**src/rtl/ccd_clock_sequencer_gen2.sv**
```systemverilog
// CCD clock sequencer: four-phase CCD clock generator with tick prescaler,
// shadowed frame configuration and a Wishbone register window.
`timescale 1ns/1ps
module ccd_clock_sequencer_gen2 #(
  parameter logic [31:0] BASE_ADDR   = 32'h3000_0000,
  parameter int          PIX_W       = 14,
  parameter int          INTEG_W     = 32,
  parameter int          FRAME_W     = 16,
  parameter int          CYC_PER_PIX = 8,
  parameter int          PIXELS_DEF  = 2052,
  parameter int          PHI_P_W_DEF = 3
) (
  input  logic        wb_clk_i,
  input  logic        wb_rst_ni,
  input  logic        wbs_stb_i,
  input  logic        wbs_cyc_i,
  input  logic        wbs_we_i,
  input  logic [3:0]  wbs_sel_i,
  input  logic [31:0] wbs_adr_i,
  input  logic [31:0] wbs_dat_i,
  output logic        wbs_ack_o,
  output logic [31:0] wbs_dat_o,
  input  logic        ext_trig_i,
  output logic        phi_p_o,
  output logic        phi_l1_o,
  output logic        phi_l2_o,
  output logic        phi_r_o,
  output logic        busy_o,
  output logic        irq_o
);

  localparam int KW = $clog2(CYC_PER_PIX);
  localparam logic [KW-1:0] K_HALF = KW'(CYC_PER_PIX / 2);
  localparam logic [KW-1:0] K_3Q   = KW'(3 * CYC_PER_PIX / 4);
  localparam logic [3:0]    PH_PP  = 4'b1011;

  typedef enum logic [2:0] {
    ST_IDLE  = 3'd0,
    ST_PRE   = 3'd1,
    ST_SHIFT = 3'd2,
    ST_HOLD  = 3'd3,
    ST_PULSE = 3'd4
  } state_t;

  state_t state;

  logic               ctrl_en, ctrl_trig_en, done_sticky;
  logic [PIX_W-1:0]   pixels, w_pixels, pix_cnt;
  logic [INTEG_W-1:0] integ, w_integ, seg_cnt, seg_lim;
  logic [15:0]        prescale, w_prescale, presc_cnt;
  logic [7:0]         pwidth, w_pwidth;
  logic [FRAME_W-1:0] frames, frame_cnt, fcnt_inc;
  logic [KW-1:0]      k_cnt;
  logic [3:0]         ph;
  logic [31:0]        wmask, rdata;
  logic [2:0]         ofs;
  logic               trig_s1, trig_s2, trig_s3;
  logic               in_win, wb_go, wr, ctrl_wr, sts_clr;
  logic               start_wr, abort_wr, en_eff, trig_rise;
  logic               start_req, abort_req, tick, seg_end;
  logic               pix_last, k_last, last_frame;
  logic               fin, nxt_frame, load_shadow;
  logic [1:0]         unused_adr;

  function automatic logic [31:0] bmerge(input logic [31:0] old,
                                         input logic [31:0] nw,
                                         input logic [31:0] m);
    return (old & ~m) | (nw & m);
  endfunction

  function automatic logic [3:0] shift_ph(input logic [KW-1:0] k);
    return {1'b0, k < K_HALF, k >= K_HALF, (k >= K_HALF) && (k < K_3Q)};
  endfunction

  assign unused_adr = wbs_adr_i[1:0];
  assign in_win  = wbs_adr_i[31:5] == BASE_ADDR[31:5];
  assign wb_go   = wbs_stb_i & wbs_cyc_i & ~wbs_ack_o & in_win;
  assign wr      = wb_go & wbs_we_i;
  assign ofs     = wbs_adr_i[4:2];
  assign wmask   = {{8{wbs_sel_i[3]}}, {8{wbs_sel_i[2]}},
                    {8{wbs_sel_i[1]}}, {8{wbs_sel_i[0]}}};
  assign ctrl_wr = wr && ofs == 3'd0 && wbs_sel_i[0];
  assign sts_clr = wr && ofs == 3'd6 && wbs_sel_i[0] && wbs_dat_i[1];

  assign start_wr  = ctrl_wr & wbs_dat_i[2];
  assign abort_wr  = ctrl_wr & wbs_dat_i[3];
  assign en_eff    = ctrl_wr ? wbs_dat_i[0] : ctrl_en;
  assign trig_rise = trig_s2 & ~trig_s3 & ctrl_trig_en;
  assign start_req = (start_wr | trig_rise) & en_eff & ~abort_wr;
  assign abort_req = abort_wr | ~en_eff;

  assign tick     = (state != ST_IDLE) && (presc_cnt == w_prescale);
  assign seg_lim  = (state == ST_HOLD) ? w_integ : INTEG_W'(w_pwidth);
  assign seg_end  = seg_cnt == seg_lim - 1'b1;
  assign pix_last = pix_cnt == w_pixels - 1'b1;
  assign k_last   = &k_cnt;
  assign fcnt_inc = frame_cnt + 1'b1;
  assign last_frame = (frames != '0) && (fcnt_inc == frames);

  // Abort has priority over frame completion in PULSE.
  assign fin = tick && state == ST_PULSE && seg_end &&
               last_frame && !abort_req;
  assign nxt_frame = tick && state == ST_PULSE && seg_end &&
                     !last_frame && !abort_req;
  assign load_shadow = (state == ST_IDLE && start_req) || nxt_frame;

  assign busy_o   = state != ST_IDLE;
  assign phi_p_o  = ph[3];
  assign phi_l1_o = ph[2];
  assign phi_l2_o = ph[1];
  assign phi_r_o  = ph[0];

  always_ff @(posedge wb_clk_i) begin
    if (!wb_rst_ni) begin
      trig_s1 <= 1'b0;
      trig_s2 <= 1'b0;
      trig_s3 <= 1'b0;
    end else begin
      trig_s1 <= ext_trig_i;
      trig_s2 <= trig_s1;
      trig_s3 <= trig_s2;
    end
  end

  always_ff @(posedge wb_clk_i) begin
    if (!wb_rst_ni) begin
      ctrl_en      <= 1'b0;
      ctrl_trig_en <= 1'b0;
      pixels       <= PIX_W'(PIXELS_DEF);
      integ        <= '0;
      prescale     <= '0;
      pwidth       <= 8'(PHI_P_W_DEF);
      frames       <= FRAME_W'(1);
      done_sticky  <= 1'b0;
    end else begin
      if (wr) begin
        case (ofs)
          3'd0: if (wbs_sel_i[0]) begin
            ctrl_en      <= wbs_dat_i[0];
            ctrl_trig_en <= wbs_dat_i[1];
          end
          3'd1: pixels <= PIX_W'(bmerge(32'(pixels), wbs_dat_i, wmask));
          3'd2: integ <= INTEG_W'(bmerge(32'(integ), wbs_dat_i, wmask));
          3'd3: prescale <= 16'(bmerge(32'(prescale), wbs_dat_i, wmask));
          3'd4: pwidth <= 8'(bmerge(32'(pwidth), wbs_dat_i, wmask));
          3'd5: frames <= FRAME_W'(bmerge(32'(frames), wbs_dat_i, wmask));
          default: ;
        endcase
      end
      if (fin)
        done_sticky <= 1'b1;
      else if (sts_clr)
        done_sticky <= 1'b0;
    end
  end

  always_comb begin
    rdata = '0;
    unique case (ofs)
      3'd0: rdata = {30'd0, ctrl_trig_en, ctrl_en};
      3'd1: rdata = 32'(pixels);
      3'd2: rdata = 32'(integ);
      3'd3: rdata = 32'(prescale);
      3'd4: rdata = 32'(pwidth);
      3'd5: rdata = 32'(frames);
      3'd6: rdata = {27'd0, state, done_sticky, busy_o};
      3'd7: rdata = 32'(frame_cnt);
    endcase
  end

  always_ff @(posedge wb_clk_i) begin
    if (!wb_rst_ni) begin
      wbs_ack_o <= 1'b0;
      wbs_dat_o <= '0;
    end else begin
      wbs_ack_o <= wb_go;
      if (wb_go)
        wbs_dat_o <= rdata;
    end
  end

  // Zero-valued settings are clamped to one when latched.
  always_ff @(posedge wb_clk_i) begin
    if (!wb_rst_ni) begin
      w_pixels   <= '0;
      w_integ    <= '0;
      w_pwidth   <= '0;
      w_prescale <= '0;
    end else if (load_shadow) begin
      w_pixels   <= (pixels == '0) ? PIX_W'(1) : pixels;
      w_integ    <= (integ == '0) ? INTEG_W'(1) : integ;
      w_pwidth   <= (pwidth == '0) ? 8'd1 : pwidth;
      w_prescale <= prescale;
    end
  end

  always_ff @(posedge wb_clk_i) begin
    if (!wb_rst_ni || state == ST_IDLE || tick)
      presc_cnt <= '0;
    else
      presc_cnt <= presc_cnt + 1'b1;
  end

  always_ff @(posedge wb_clk_i) begin
    if (!wb_rst_ni) begin
      state     <= ST_IDLE;
      ph        <= '0;
      irq_o     <= 1'b0;
      seg_cnt   <= '0;
      pix_cnt   <= '0;
      k_cnt     <= '0;
      frame_cnt <= '0;
    end else begin
      irq_o <= 1'b0;
      if (state != ST_IDLE && abort_req) begin
        state <= ST_IDLE;
        ph    <= '0;
      end else begin
        unique case (state)
          ST_IDLE: if (start_req) begin
            state     <= ST_PRE;
            ph        <= PH_PP;
            frame_cnt <= '0;
            seg_cnt   <= '0;
          end
          ST_PRE: if (tick) begin
            if (seg_end) begin
              state   <= ST_SHIFT;
              ph      <= shift_ph('0);
              k_cnt   <= '0;
              pix_cnt <= '0;
            end else begin
              seg_cnt <= seg_cnt + 1'b1;
            end
          end
          ST_SHIFT: if (tick) begin
            k_cnt <= k_cnt + 1'b1;
            ph    <= shift_ph(k_cnt + 1'b1);
            if (k_last) begin
              pix_cnt <= pix_cnt + 1'b1;
              if (pix_last) begin
                state   <= ST_HOLD;
                ph      <= '0;
                seg_cnt <= '0;
              end
            end
          end
          ST_HOLD: if (tick) begin
            if (seg_end) begin
              state   <= ST_PULSE;
              ph      <= PH_PP;
              seg_cnt <= '0;
            end else begin
              seg_cnt <= seg_cnt + 1'b1;
            end
          end
          ST_PULSE: if (tick) begin
            if (seg_end) begin
              frame_cnt <= fcnt_inc;
              seg_cnt   <= '0;
              if (last_frame) begin
                state <= ST_IDLE;
                ph    <= '0;
                irq_o <= 1'b1;
              end else begin
                state   <= ST_SHIFT;
                ph      <= shift_ph('0);
                k_cnt   <= '0;
                pix_cnt <= '0;
              end
            end else begin
              seg_cnt <= seg_cnt + 1'b1;
            end
          end
          default: state <= ST_IDLE;
        endcase
      end
    end
  end

endmodule
```
**config.mk**
```make
export PLATFORM = ihp-sg13g2
export DESIGN_NAME = ccd_clock_sequencer_gen2
export DESIGN_NICKNAME = d
export VERILOG_FILES = /design/src/rtl/ccd_clock_sequencer_gen2.sv
export SDC_FILE = /design/constraint.sdc
export NUM_CORES = 1
export LEC_CHECK = 0
export ABC_AREA = 1
export BUFFER_PORTS_ARGS = -buffer_cell sg13g2_buf_4
export CAP_MARGIN = 20
export CORE_MARGIN = 20
export CORE_UTILIZATION = 45
export CTS_CLUSTER_SIZE = 8
export DETAILED_ROUTE_END_ITERATION = 6
export PLACE_DENSITY_LB_ADDON = 0.2
export SYNTH_ARGS = -nofsm -noshare
export SYNTH_HDL_FRONTEND = slang
export SYNTH_SLANG_ARGS = --single-unit
```
**constraint.sdc**
```tcl
create_clock -name wb_clk_i -period 5.37 [get_ports wb_clk_i]
set_input_delay 0 -clock wb_clk_i [delete_from_list [all_inputs] [get_ports wb_clk_i]]
set_output_delay 0 -clock wb_clk_i [all_outputs]
set_load 0.01 [all_outputs]
```
==> run metrics, run 1 <==
outcome finished, final reports clean; CTS tree built; crit path time final 4.75 ns; max-fanout violation count 0; Ports 113; Max-Cap Viols 0; worst vdd ir 9840 µV; Distinct cells, synth 37; Root Buffer buf_8; average cell area after synthesis 13.8 µm²; initial antenna violation count 0; drt pass-1 iters 5; Hold Fails Final Rpt 0; DR top layer Metal5; Num CTS Buffers 45; Worst-Margin Slew 0.537 ns; most frequent cells in the layout nand2_1, inv_1, dfrbpq_1, tiehi, nor2_1; peak fanout along the critical path 8; Static Leakage 2280 nW; Yosys top cell area share 0.429; clock insertion delay at the later pin of the skew report 0.32 ns; Metal4 routed WL 2.87 mm; nets 2874; pwr/cell area 129 nW/µm²; TritonCTS Sinks 284; Vias 15.8k; maximum clock frequency 211 MHz; Core Box Area 71000 µm²; DP HPWL 53.8 mm; RSZ-0062 raised after global routing no; Critical Path RT 5.56 ns; Metal2 wire length 32.3 mm; gr usage total 0.0910; Metal3 routed WL 30.9 mm; Worst Setup Path Type reg -> reg; Placer Congestion 0.555; H-tree depth 3; Worst setup SP type register; count of input and output buffers 110; largest cells by area after synthesis dfrbpq_1, nand2_1, inv_1; WP data arrival 4.94 ns; GRT overflow 0; setup TNS 0 ns; die area 95200 µm²; DRC 0; Tcrit/Tclk final 0.884; cell taking the most area after synthesis dfrbpq_1; DR vias/cell 5.62; DRT iter0 DRCs 884; final instance count without filler cells 2803; critical path capture point type register; initial core utilization 0.457; drt total wl 66.2 mm; vias in the first global route 15.7k; die height 309 µm; Final setup viols 0; Tapcells 0; Max-slew headroom 0.786; Synth Register Bits 284; Clk pin slew, worst setup/hold paths 0.03 ns; Routed Antenna Nets 0; buffers from clock root to sink, at most 3; Avg WL per Cell 23.6 µm; first-pass GRT wire length 103 mm; Clock Skew 0.0151 ns; Hold/Removal Path Class in -> reg; Syn. warnings 1; synth-to-layout area growth 16.0%; Gates resized, CTS repair 0; Slew Viols, Final 0; DIE WIDTH 309 µm; DP Cell Count 2707; synthesized instance count 2345; pin count of the biggest net entering global routing 9; share of cells above drive strength 1 0.115; minimum hold slack 0.0437 ns; row cnt 70; ant diodes 0; register area share after synthesis 0.429; most common cell after layout, fill and taps aside nand2_1; Post-Syn Area 32500 µm²
-- worst paths after layout --
| kind | from | slack, ns | cells after the start | to |
|---|---|---|---|---|
| max reg2reg | state[0] | 0.62 | 27 | w_integ[25] |
| min | wbs_adr_i[8] | 0.04 | 5 | wbs_dat_o[10] |
| max | state[0] | 0.62 | 27 | w_integ[25] |
| min reg2reg | trig_s1 | 0.25 | 2 | trig_s2 |
-- critical path: stages (launching register included) --
cell	delay (ns)
dfrbpq_1	0.28
nand3_1	0.24
buf_2	0.17
o21ai_1	0.19
nand4_1	0.27
nor3_2	0.13
nand4_1	0.24
nor3_2	0.15
nand4_1	0.24
nor3_2	0.15
nand4_1	0.28
nor3_2	0.18
nand4_1	0.21
buf_2	0.14
nor2_2	0.04
nand3_1	0.12
nand3_1	0.08
nand2_2	0.07
nor3_2	0.14
nand2_2	0.07
nor2b_2	0.09
nand4_1	0.21
buf_1	0.19
buf_1	0.15
buf_1	0.16
buf_1	0.20
a21oi_1	0.14
nor2_2	0.06
-- Yosys cell counts --
library cell  count
nand2b_2          1
a21o_1            5
nand2_1         350
buf_2            11
nor2_2           24
and2_1            4
nor3_1           53
a21oi_2          27
a21oi_1         180
tiehi             1
nor3_2           13
inv_4             1
or2_1             1
a221oi_1         10
nor2_1          190
inv_2             5
a22oi_1          34
nand2_2          85
or4_1             1
nor4_1           22
buf_4            19
nand3b_1          3
inv_1           313
o21ai_1         158
buf_16            7
and3_1            4
xor2_1           14
nand3_1         166
buf_8            34
nand2b_1          7
and4_1            3
nor2b_2           3
xnor2_1          91
dfrbpq_1        284
nor2b_1          66
nand4_1          43
buf_1           112
-- power breakdown --
group	switching (mW)	total, mW	internal, mW
registers	0.000144	2.86	2.86
logic	0.0801	0.131	0.0511
clock network	0.650	1.85	1.20
-- cell families after synthesis --
family,Yosys count,synth area share
compound gates,414,0.124
xor+xnor,105,0.0470
buf+inv,502,0.125
flops,284,0.429
other cells,1,0.000224
simple gates,1039,0.275
-- flip-flops by register name (all words and copies together), names as in the netlist, 3 cells and up --
name,flops
w_integ,32
pix_cnt,14
frame_cnt,16
pwidth,8
state,3
w_pixels,14
presc_cnt,16
pixels,14
seg_cnt,32
w_pwidth,8
frames,16
wbs_dat_o,32
prescale,16
k_cnt,3
w_prescale,16
ph,4
integ,32
-- final cells by class --
type,count,area (µm²)
clock inverters,1,10.9
repair buffers,308,3410
clock buffers,49,2030
flip-flops and latches,284,13900
inverters,319,1750
fillers,4070,33300
tie cells,284,2060
multi-input cells,1558,14500
-- metal layers --
layer,global-route usage,vias up
Metal1,-,8378
Metal2,0.213,6988
Metal3,0.154,383
Metal4,0.00247,11
Metal5,0,-
-- what timing repair did --
item,in CTS,in global routing
endpoints found under the setup margin,0,51
setup buffers,0,5
hold endpoints to repair,94,0
hold buffers,41,0
-- per-stage QoR --
stage / utilization / area (µm²) / power, mW / setup WS (ns)
3_3_place_gp: 0.492 / 34900 / 2.99 / 0.629
4_1_cts: 0.530 / 37600 / 4.86 / 0.460
2_1_floorplan: - / 34500 / 2.94 / 2.12
6_report: 0.530 / 37700 / 4.85 / 0.624
3_5_place_dp: 0.492 / 34900 / 2.99 / 0.472
5_1_grt: 0.530 / 37700 / 4.96 / 0.105
No activity file was read; power rests on OpenSTA's default activity.
==> run 2: changes to the inputs <==
ABC_AREA = unset   (was 1)
==> run metrics, run 2 <==
count of input and output buffers 110 (unchanged); XOR/XNOR share of the synthesized area 0.0326 (-0.0143); average cell area after synthesis 14.6 µm² (+5.4%); Distinct cells, synth 38 (+2.7%); final setup margin 1.40 ns (+0.776 ns); minimum hold slack 0.0713 ns (+0.0276 ns); peak fanout along the critical path 8 (unchanged); outcome finished, final reports clean; DR vias/cell 6.45 (+15%); register area share after synthesis 0.396 (-0.0330); DIE WIDTH 320 µm (+3.6%); die height 320 µm (+3.6%); DP HPWL 65.1 mm (+21%); Synth Register Bits 284 (unchanged); drt total wl 81.5 mm (+23%); maximum clock frequency 252 MHz (+20%); Power Total 5.01 mW (+3.3%); Vias 17.8k (+13%); Slew Viols, Final 0 (unchanged); Post-Syn Area 35200 µm² (+8.3%); Hold Fails Final Rpt 0 (unchanged); DP Cell Count 2665 (-1.6%); pin count of the biggest net entering global routing 9 (unchanged); max-fanout violation count 0 (unchanged); largest cells by area after synthesis dfrbpq_1, a21oi_1, o21ai_1; Tcrit/Tclk final 0.739 (-0.144); Tapcells 0 (unchanged); initial antenna violation count 0 (unchanged); post-synthesis simple-gate area fraction 0.257 (-0.0182); Critical Path Start state[0]; DRC 0 (unchanged); Top FF cell, synth dfrbpq_1; Worst-Margin Slew 0.743 ns (+0.205 ns); Max-Cap Viols 0 (unchanged); critical path capture point type register; WP data arrival 4.12 ns (-0.82 ns); Worst Setup Path Type reg -> reg; Hold/Removal Path Class in -> reg; FF-to-FF Start state[0]; initial core utilization 0.456 (-0.000973); die area 102000 µm² (+7.2%); Core Box Area 77100 µm² (+8.6%); Max-slew headroom 0.704 (-0.0819); Worst setup SP type register; CTS tree built; nets 2830 (-1.5%); first-pass GRT wire length 124 mm (+20%); GRT overflow 0 (unchanged); Critical Path RT 5.52 ns (-0.04 ns); H-tree depth 3 (unchanged); Placer Congestion 0.572 (+3.0%); most frequent cells in the layout dfrbpq_1, tiehi, a21oi_1; Clock Skew 0.00862 ns (-0.00653 ns); Syn. warnings 1 (unchanged); Compound-Gate Fraction of Synth Area 0.164 (+0.0396); row cnt 73 (+4.3%); post-layout util 0.519 (-0.0116); Routed Antenna Nets 0 (unchanged); most frequent cell after synthesis dfrbpq_1; Clk pin slew, worst setup/hold paths 0.03 ns (about the same); clock insertion delay at the later pin of the skew report 0.27 ns (-0.05 ns); synth-to-layout area growth 13.7%; Ports 113 (unchanged); DRT iter0 DRCs 1228 (+39%); synth cell count leaders dfrbpq_1, a21oi_1, buf_1; pre-CTS setup slack 1.49 ns (+1.02 ns); ant diodes 0 (unchanged); Avg WL per Cell 29.5 µm (+25%); share of cells above drive strength 1 0.0663 (-0.0489); TritonCTS Sinks 284 (unchanged); final instance count without filler cells 2759 (-1.6%); Root Buffer buf_16; combinational family with the most area after synthesis simple AND/OR/NAND/NOR gates; portion of netlist area occupied by mux cells 0.0471 (+0.0471); worst vdd ir 13800 µV (+40%); Final setup viols 0 (unchanged); pwr/cell area 125 nW/µm² (-2.7%); Num CTS Buffers 45 (unchanged); vias in the first global route 17.5k (+11%); worst hold start wbs_sel_i[3]; cell taking the most area after synthesis dfrbpq_1; Static Leakage 2520 nW (+10%); synthesized instance count 2410 (+2.8%); setup TNS 0 ns (unchanged); Yosys top cell area share 0.396 (-0.0330); crit path time final 3.97 ns (-0.776 ns); Fillers 4397 (+8.0%); RSZ-0062 raised after global routing no; drt pass-1 iters 5 (unchanged); placed cell area 37000 µm² (+6.1%); fin area 40000 µm² (+6.2%); buffers from clock root to sink, at most 3 (unchanged); gr usage total 0.102 (+0.0112)
-- run 2: cell count changes after synthesis, sizes merged, moves of 66 or more --
cell,before,now
inv,319,96
and2,4,76
buf,183,324
nand2,435,202
nor2,214,147
mux2,0,66
-- run 2: timing repair --
action	4_1_cts	5_1_grt
setup buffers	0	0
hold buffers	44	0
hold endpoints to repair	79	0
endpoints found under the setup margin	0	0
gates resized for setup	0	0
-- run 2: report_power, final --
part | internal [mW] | switching [mW] | total (mW)
combinational | 0.0601 | 0.0821 | 0.142
clock | 1.33 | 0.674 | 2.00
sequential | 2.86 | 0.000201 | 2.86
total | 4.25 | 0.756 | 5.01
-- run 2: kinds of logic after synthesis --
family          count (synthesis)
simple gates                  975
xor+xnor                       79
compound gates                573
buf+inv                       420
flops                         284
mux                            78
other cells                     1
-- run 2: worst paths after layout --
path | to | slack, ns | cells past startpoint
worst max-delay path | frame_cnt[9] | 1.40 | 12
worst min-delay path | integ[28] | 0.07 | 4
worst max register to register | frame_cnt[9] | 1.40 | 12
worst min register to register | trig_s2 | 0.27 | 1
-- run 2: final cells by class --
| cell class | instances | area, µm² | area share |
|---|---|---|---|
| Sequential cell | 284 | 13900 | 0.348 |
| Clock buffer | 49 | 2220 | 0.0556 |
| Timing Repair Buffer | 340 | 3670 | 0.0916 |
| Clock inverter | 1 | 10.9 | 0.000272 |
| Inverter | 96 | 524 | 0.0131 |
| Tie cell | 284 | 2060 | 0.0515 |
| Multi-Input combinational cell | 1705 | 17600 | 0.440 |
-- run 2: critical path, stage by stage, from the launching register on --
cell	delay (ns)
dfrbpq_1	0.32
nand3b_1	0.36
buf_1	0.24
nor4_1	0.59
or3_1	0.24
a21o_1	0.12
nand4_1	0.15
nor4_2	0.22
nand4_1	0.66
nor4_2	0.48
buf_1	0.26
a21oi_1	0.10
mux2_1	0.13
-- run 2: metal layers --
metal / GRT usage / part of all wire / wire length [µm]
Metal2: 0.241 / 0.49 / 39600
Metal3: 0.170 / 0.47 / 38000
Metal5: 0.000134 / 0.00039 / 32
Metal4: 0.00505 / 0.049 / 3970
==> run 3: changes to the inputs <==
clock period = 3.42 ns   (was 5.37 ns; I/O delays follow)
==> run metrics, run 3 (synthesized netlist as in run 2, its figures left out) <==
die area 102000 µm² (unchanged); Ports 113 (unchanged); FF-to-FF Start w_integ[14]; GRT overflow 0 (unchanged); Root Buffer buf_16; most frequent cells in the layout dfrbpq_1, tiehi, a21oi_1; r2r worst-path depth 12 (unchanged); vias in the first global route 18.0k (+2.6%); row cnt 73 (unchanged); Final setup viols 0 (unchanged); Worst setup SP type register; Placer Congestion 0.590 (+3.2%); initial core utilization 0.456 (unchanged); crit path time final 3.15 ns (-0.818 ns); Vias 17.9k (+0.44%); nets 2858 (+0.99%); DIE WIDTH 320 µm (unchanged); WP data arrival 3.28 ns (-0.84 ns); DR vias/cell 6.42 (-0.57%); ant diodes 0 (unchanged); Tcrit/Tclk final 0.922 (+0.182); RSZ-0062 raised after global routing no; TritonCTS Sinks 284 (unchanged); first-pass GRT wire length 126 mm (+1.9%); initial antenna violation count 0 (unchanged); Slew Viols, Final 0 (unchanged); Critical Path RT 3.55 ns (-1.97 ns); buffers from clock root to sink, at most 3 (unchanged); die height 320 µm (unchanged); pwr/cell area 195 nW/µm² (+56%); Core Box Area 77100 µm² (unchanged); max-fanout violation count 0 (unchanged); Num CTS Buffers 45 (unchanged); synth-to-layout area growth 14.3%; Hold/Removal Path Class in -> reg; drt total wl 82.0 mm (+0.63%); Worst Setup Path Type reg -> reg; Clk pin slew, worst setup/hold paths 0.02 ns (about the same); clock insertion delay at the later pin of the skew report 0.28 ns (about the same); peak fanout along the critical path 8 (unchanged); Clock Skew 0.0111 ns (+0.00245 ns); critical path capture point type register; Worst setup endpoint pix_cnt[5]; CTS tree built; gr usage total 0.104 (+0.00166); count of input and output buffers 110 (unchanged); Max-slew headroom 0.731 (+0.0275); Worst-Margin Slew 0.674 ns (-0.0690 ns); post-layout util 0.522 (+0.00280); maximum clock frequency 317 MHz (+26%); worst vdd ir 4120 µV (-70%); DRT iter0 DRCs 1056 (-14%); Hold Fails Final Rpt 0 (unchanged); Reg2Reg Setup Slack 0.27 ns (-1.13 ns); Tapcells 0 (unchanged); DRC 0 (unchanged); pin count of the biggest net entering global routing 9 (unchanged); Critical Path Start w_integ[14]; setup TNS 0 ns (unchanged); Avg WL per Cell 29.4 µm (-0.38%); Static Leakage 2510 nW (-0.38%); share of cells above drive strength 1 0.0685 (+0.00220); H-tree depth 3 (unchanged); R2R Path End pix_cnt[5]; Power Total 7.86 mW (+57%); Max-Cap Viols 0 (unchanged); drt pass-1 iters 5 (unchanged); Routed Antenna Nets 0 (unchanged); outcome finished, final reports clean; DP HPWL 65.9 mm (+1.1%)
==> run 3: how the worst min path moves through the flow <==
stage	end	start	slack, ns	depth (start not counted)
2_1_floorplan	trig_s1	ext_trig_i	0.09	1
3_3_place_gp	trig_s1	ext_trig_i	0.16	2
3_5_place_dp	trig_s1	ext_trig_i	0.16	2
4_1_cts	integ[31]	wbs_sel_i[3]	0.02	4
5_1_grt	integ[31]	wbs_sel_i[3]	0.05	4
6_report	integ[31]	wbs_sel_i[3]	0.07	4
==> run 3: cell type report <==
cell class,count,area [µm²]
Tie cell,284,2060
Sequential cell,284,13900
Clock buffer,49,2220
Clock inverter,1,10.9
Multi-Input combinational cell,1705,17600
Timing Repair Buffer,368,3880
Fill cell,4381,36900
Inverter,96,524
==> run 3: what timing repair did <==
| item | CTS | global route |
|---|---|---|
| endpoints found under the setup margin | 0 | 16 |
| hold endpoints to repair | 76 | 0 |
| setup buffers | 0 | 2 |
| hold buffers | 43 | 0 |
| resized for setup | 0 | 1 |
==> run 3: layer usage <==
metal / part of all wire / wire length (µm) / global-route usage / up-vias
Metal1: - / - / - / 9063
Metal3: 0.46 / 38100 / 0.174 / 588
Metal4: 0.050 / 4070 / 0.00518 / 20
Metal2: 0.48 / 39700 / 0.244 / 8216
Metal5: 0.00098 / 80 / 0 / -
==> run 3: critical path: stages, from the launching register on <==
cell	delay (ns)
dfrbpq_1	0.30
or4_1	0.29
nor4_2	0.31
a221oi_1	0.23
a21o_1	0.16
nor4_1	0.21
and4_1	0.22
nand4_1	0.21
buf_1	0.29
o21ai_1	0.23
and3_1	0.24
buf_1	0.19
a221oi_1	0.12
==> run 3: where the power goes <==
part | internal, mW | switching (mW)
logic | 0.0933 | 0.128
clock network | 2.09 | 1.05
registers | 4.49 | 0.000393
total | 6.67 | 1.18
==> run 3: per-stage QoR <==
stage / area [µm²] / cells / hold WS [ns] / setup WS, ns
after global routing: 40200 / 2787 / 0.0457 / 0.0632
final: 40200 / 2787 / 0.0702 / 0.268
after global placement: 37200 / 2691 / 0.156 / 0.238
after detailed placement: 37200 / 2692 / 0.158 / 0.179
after floorplan: 37200 / 2693 / 0.0913 / 1.04
after CTS: 40200 / 2785 / 0.0187 / 0.162
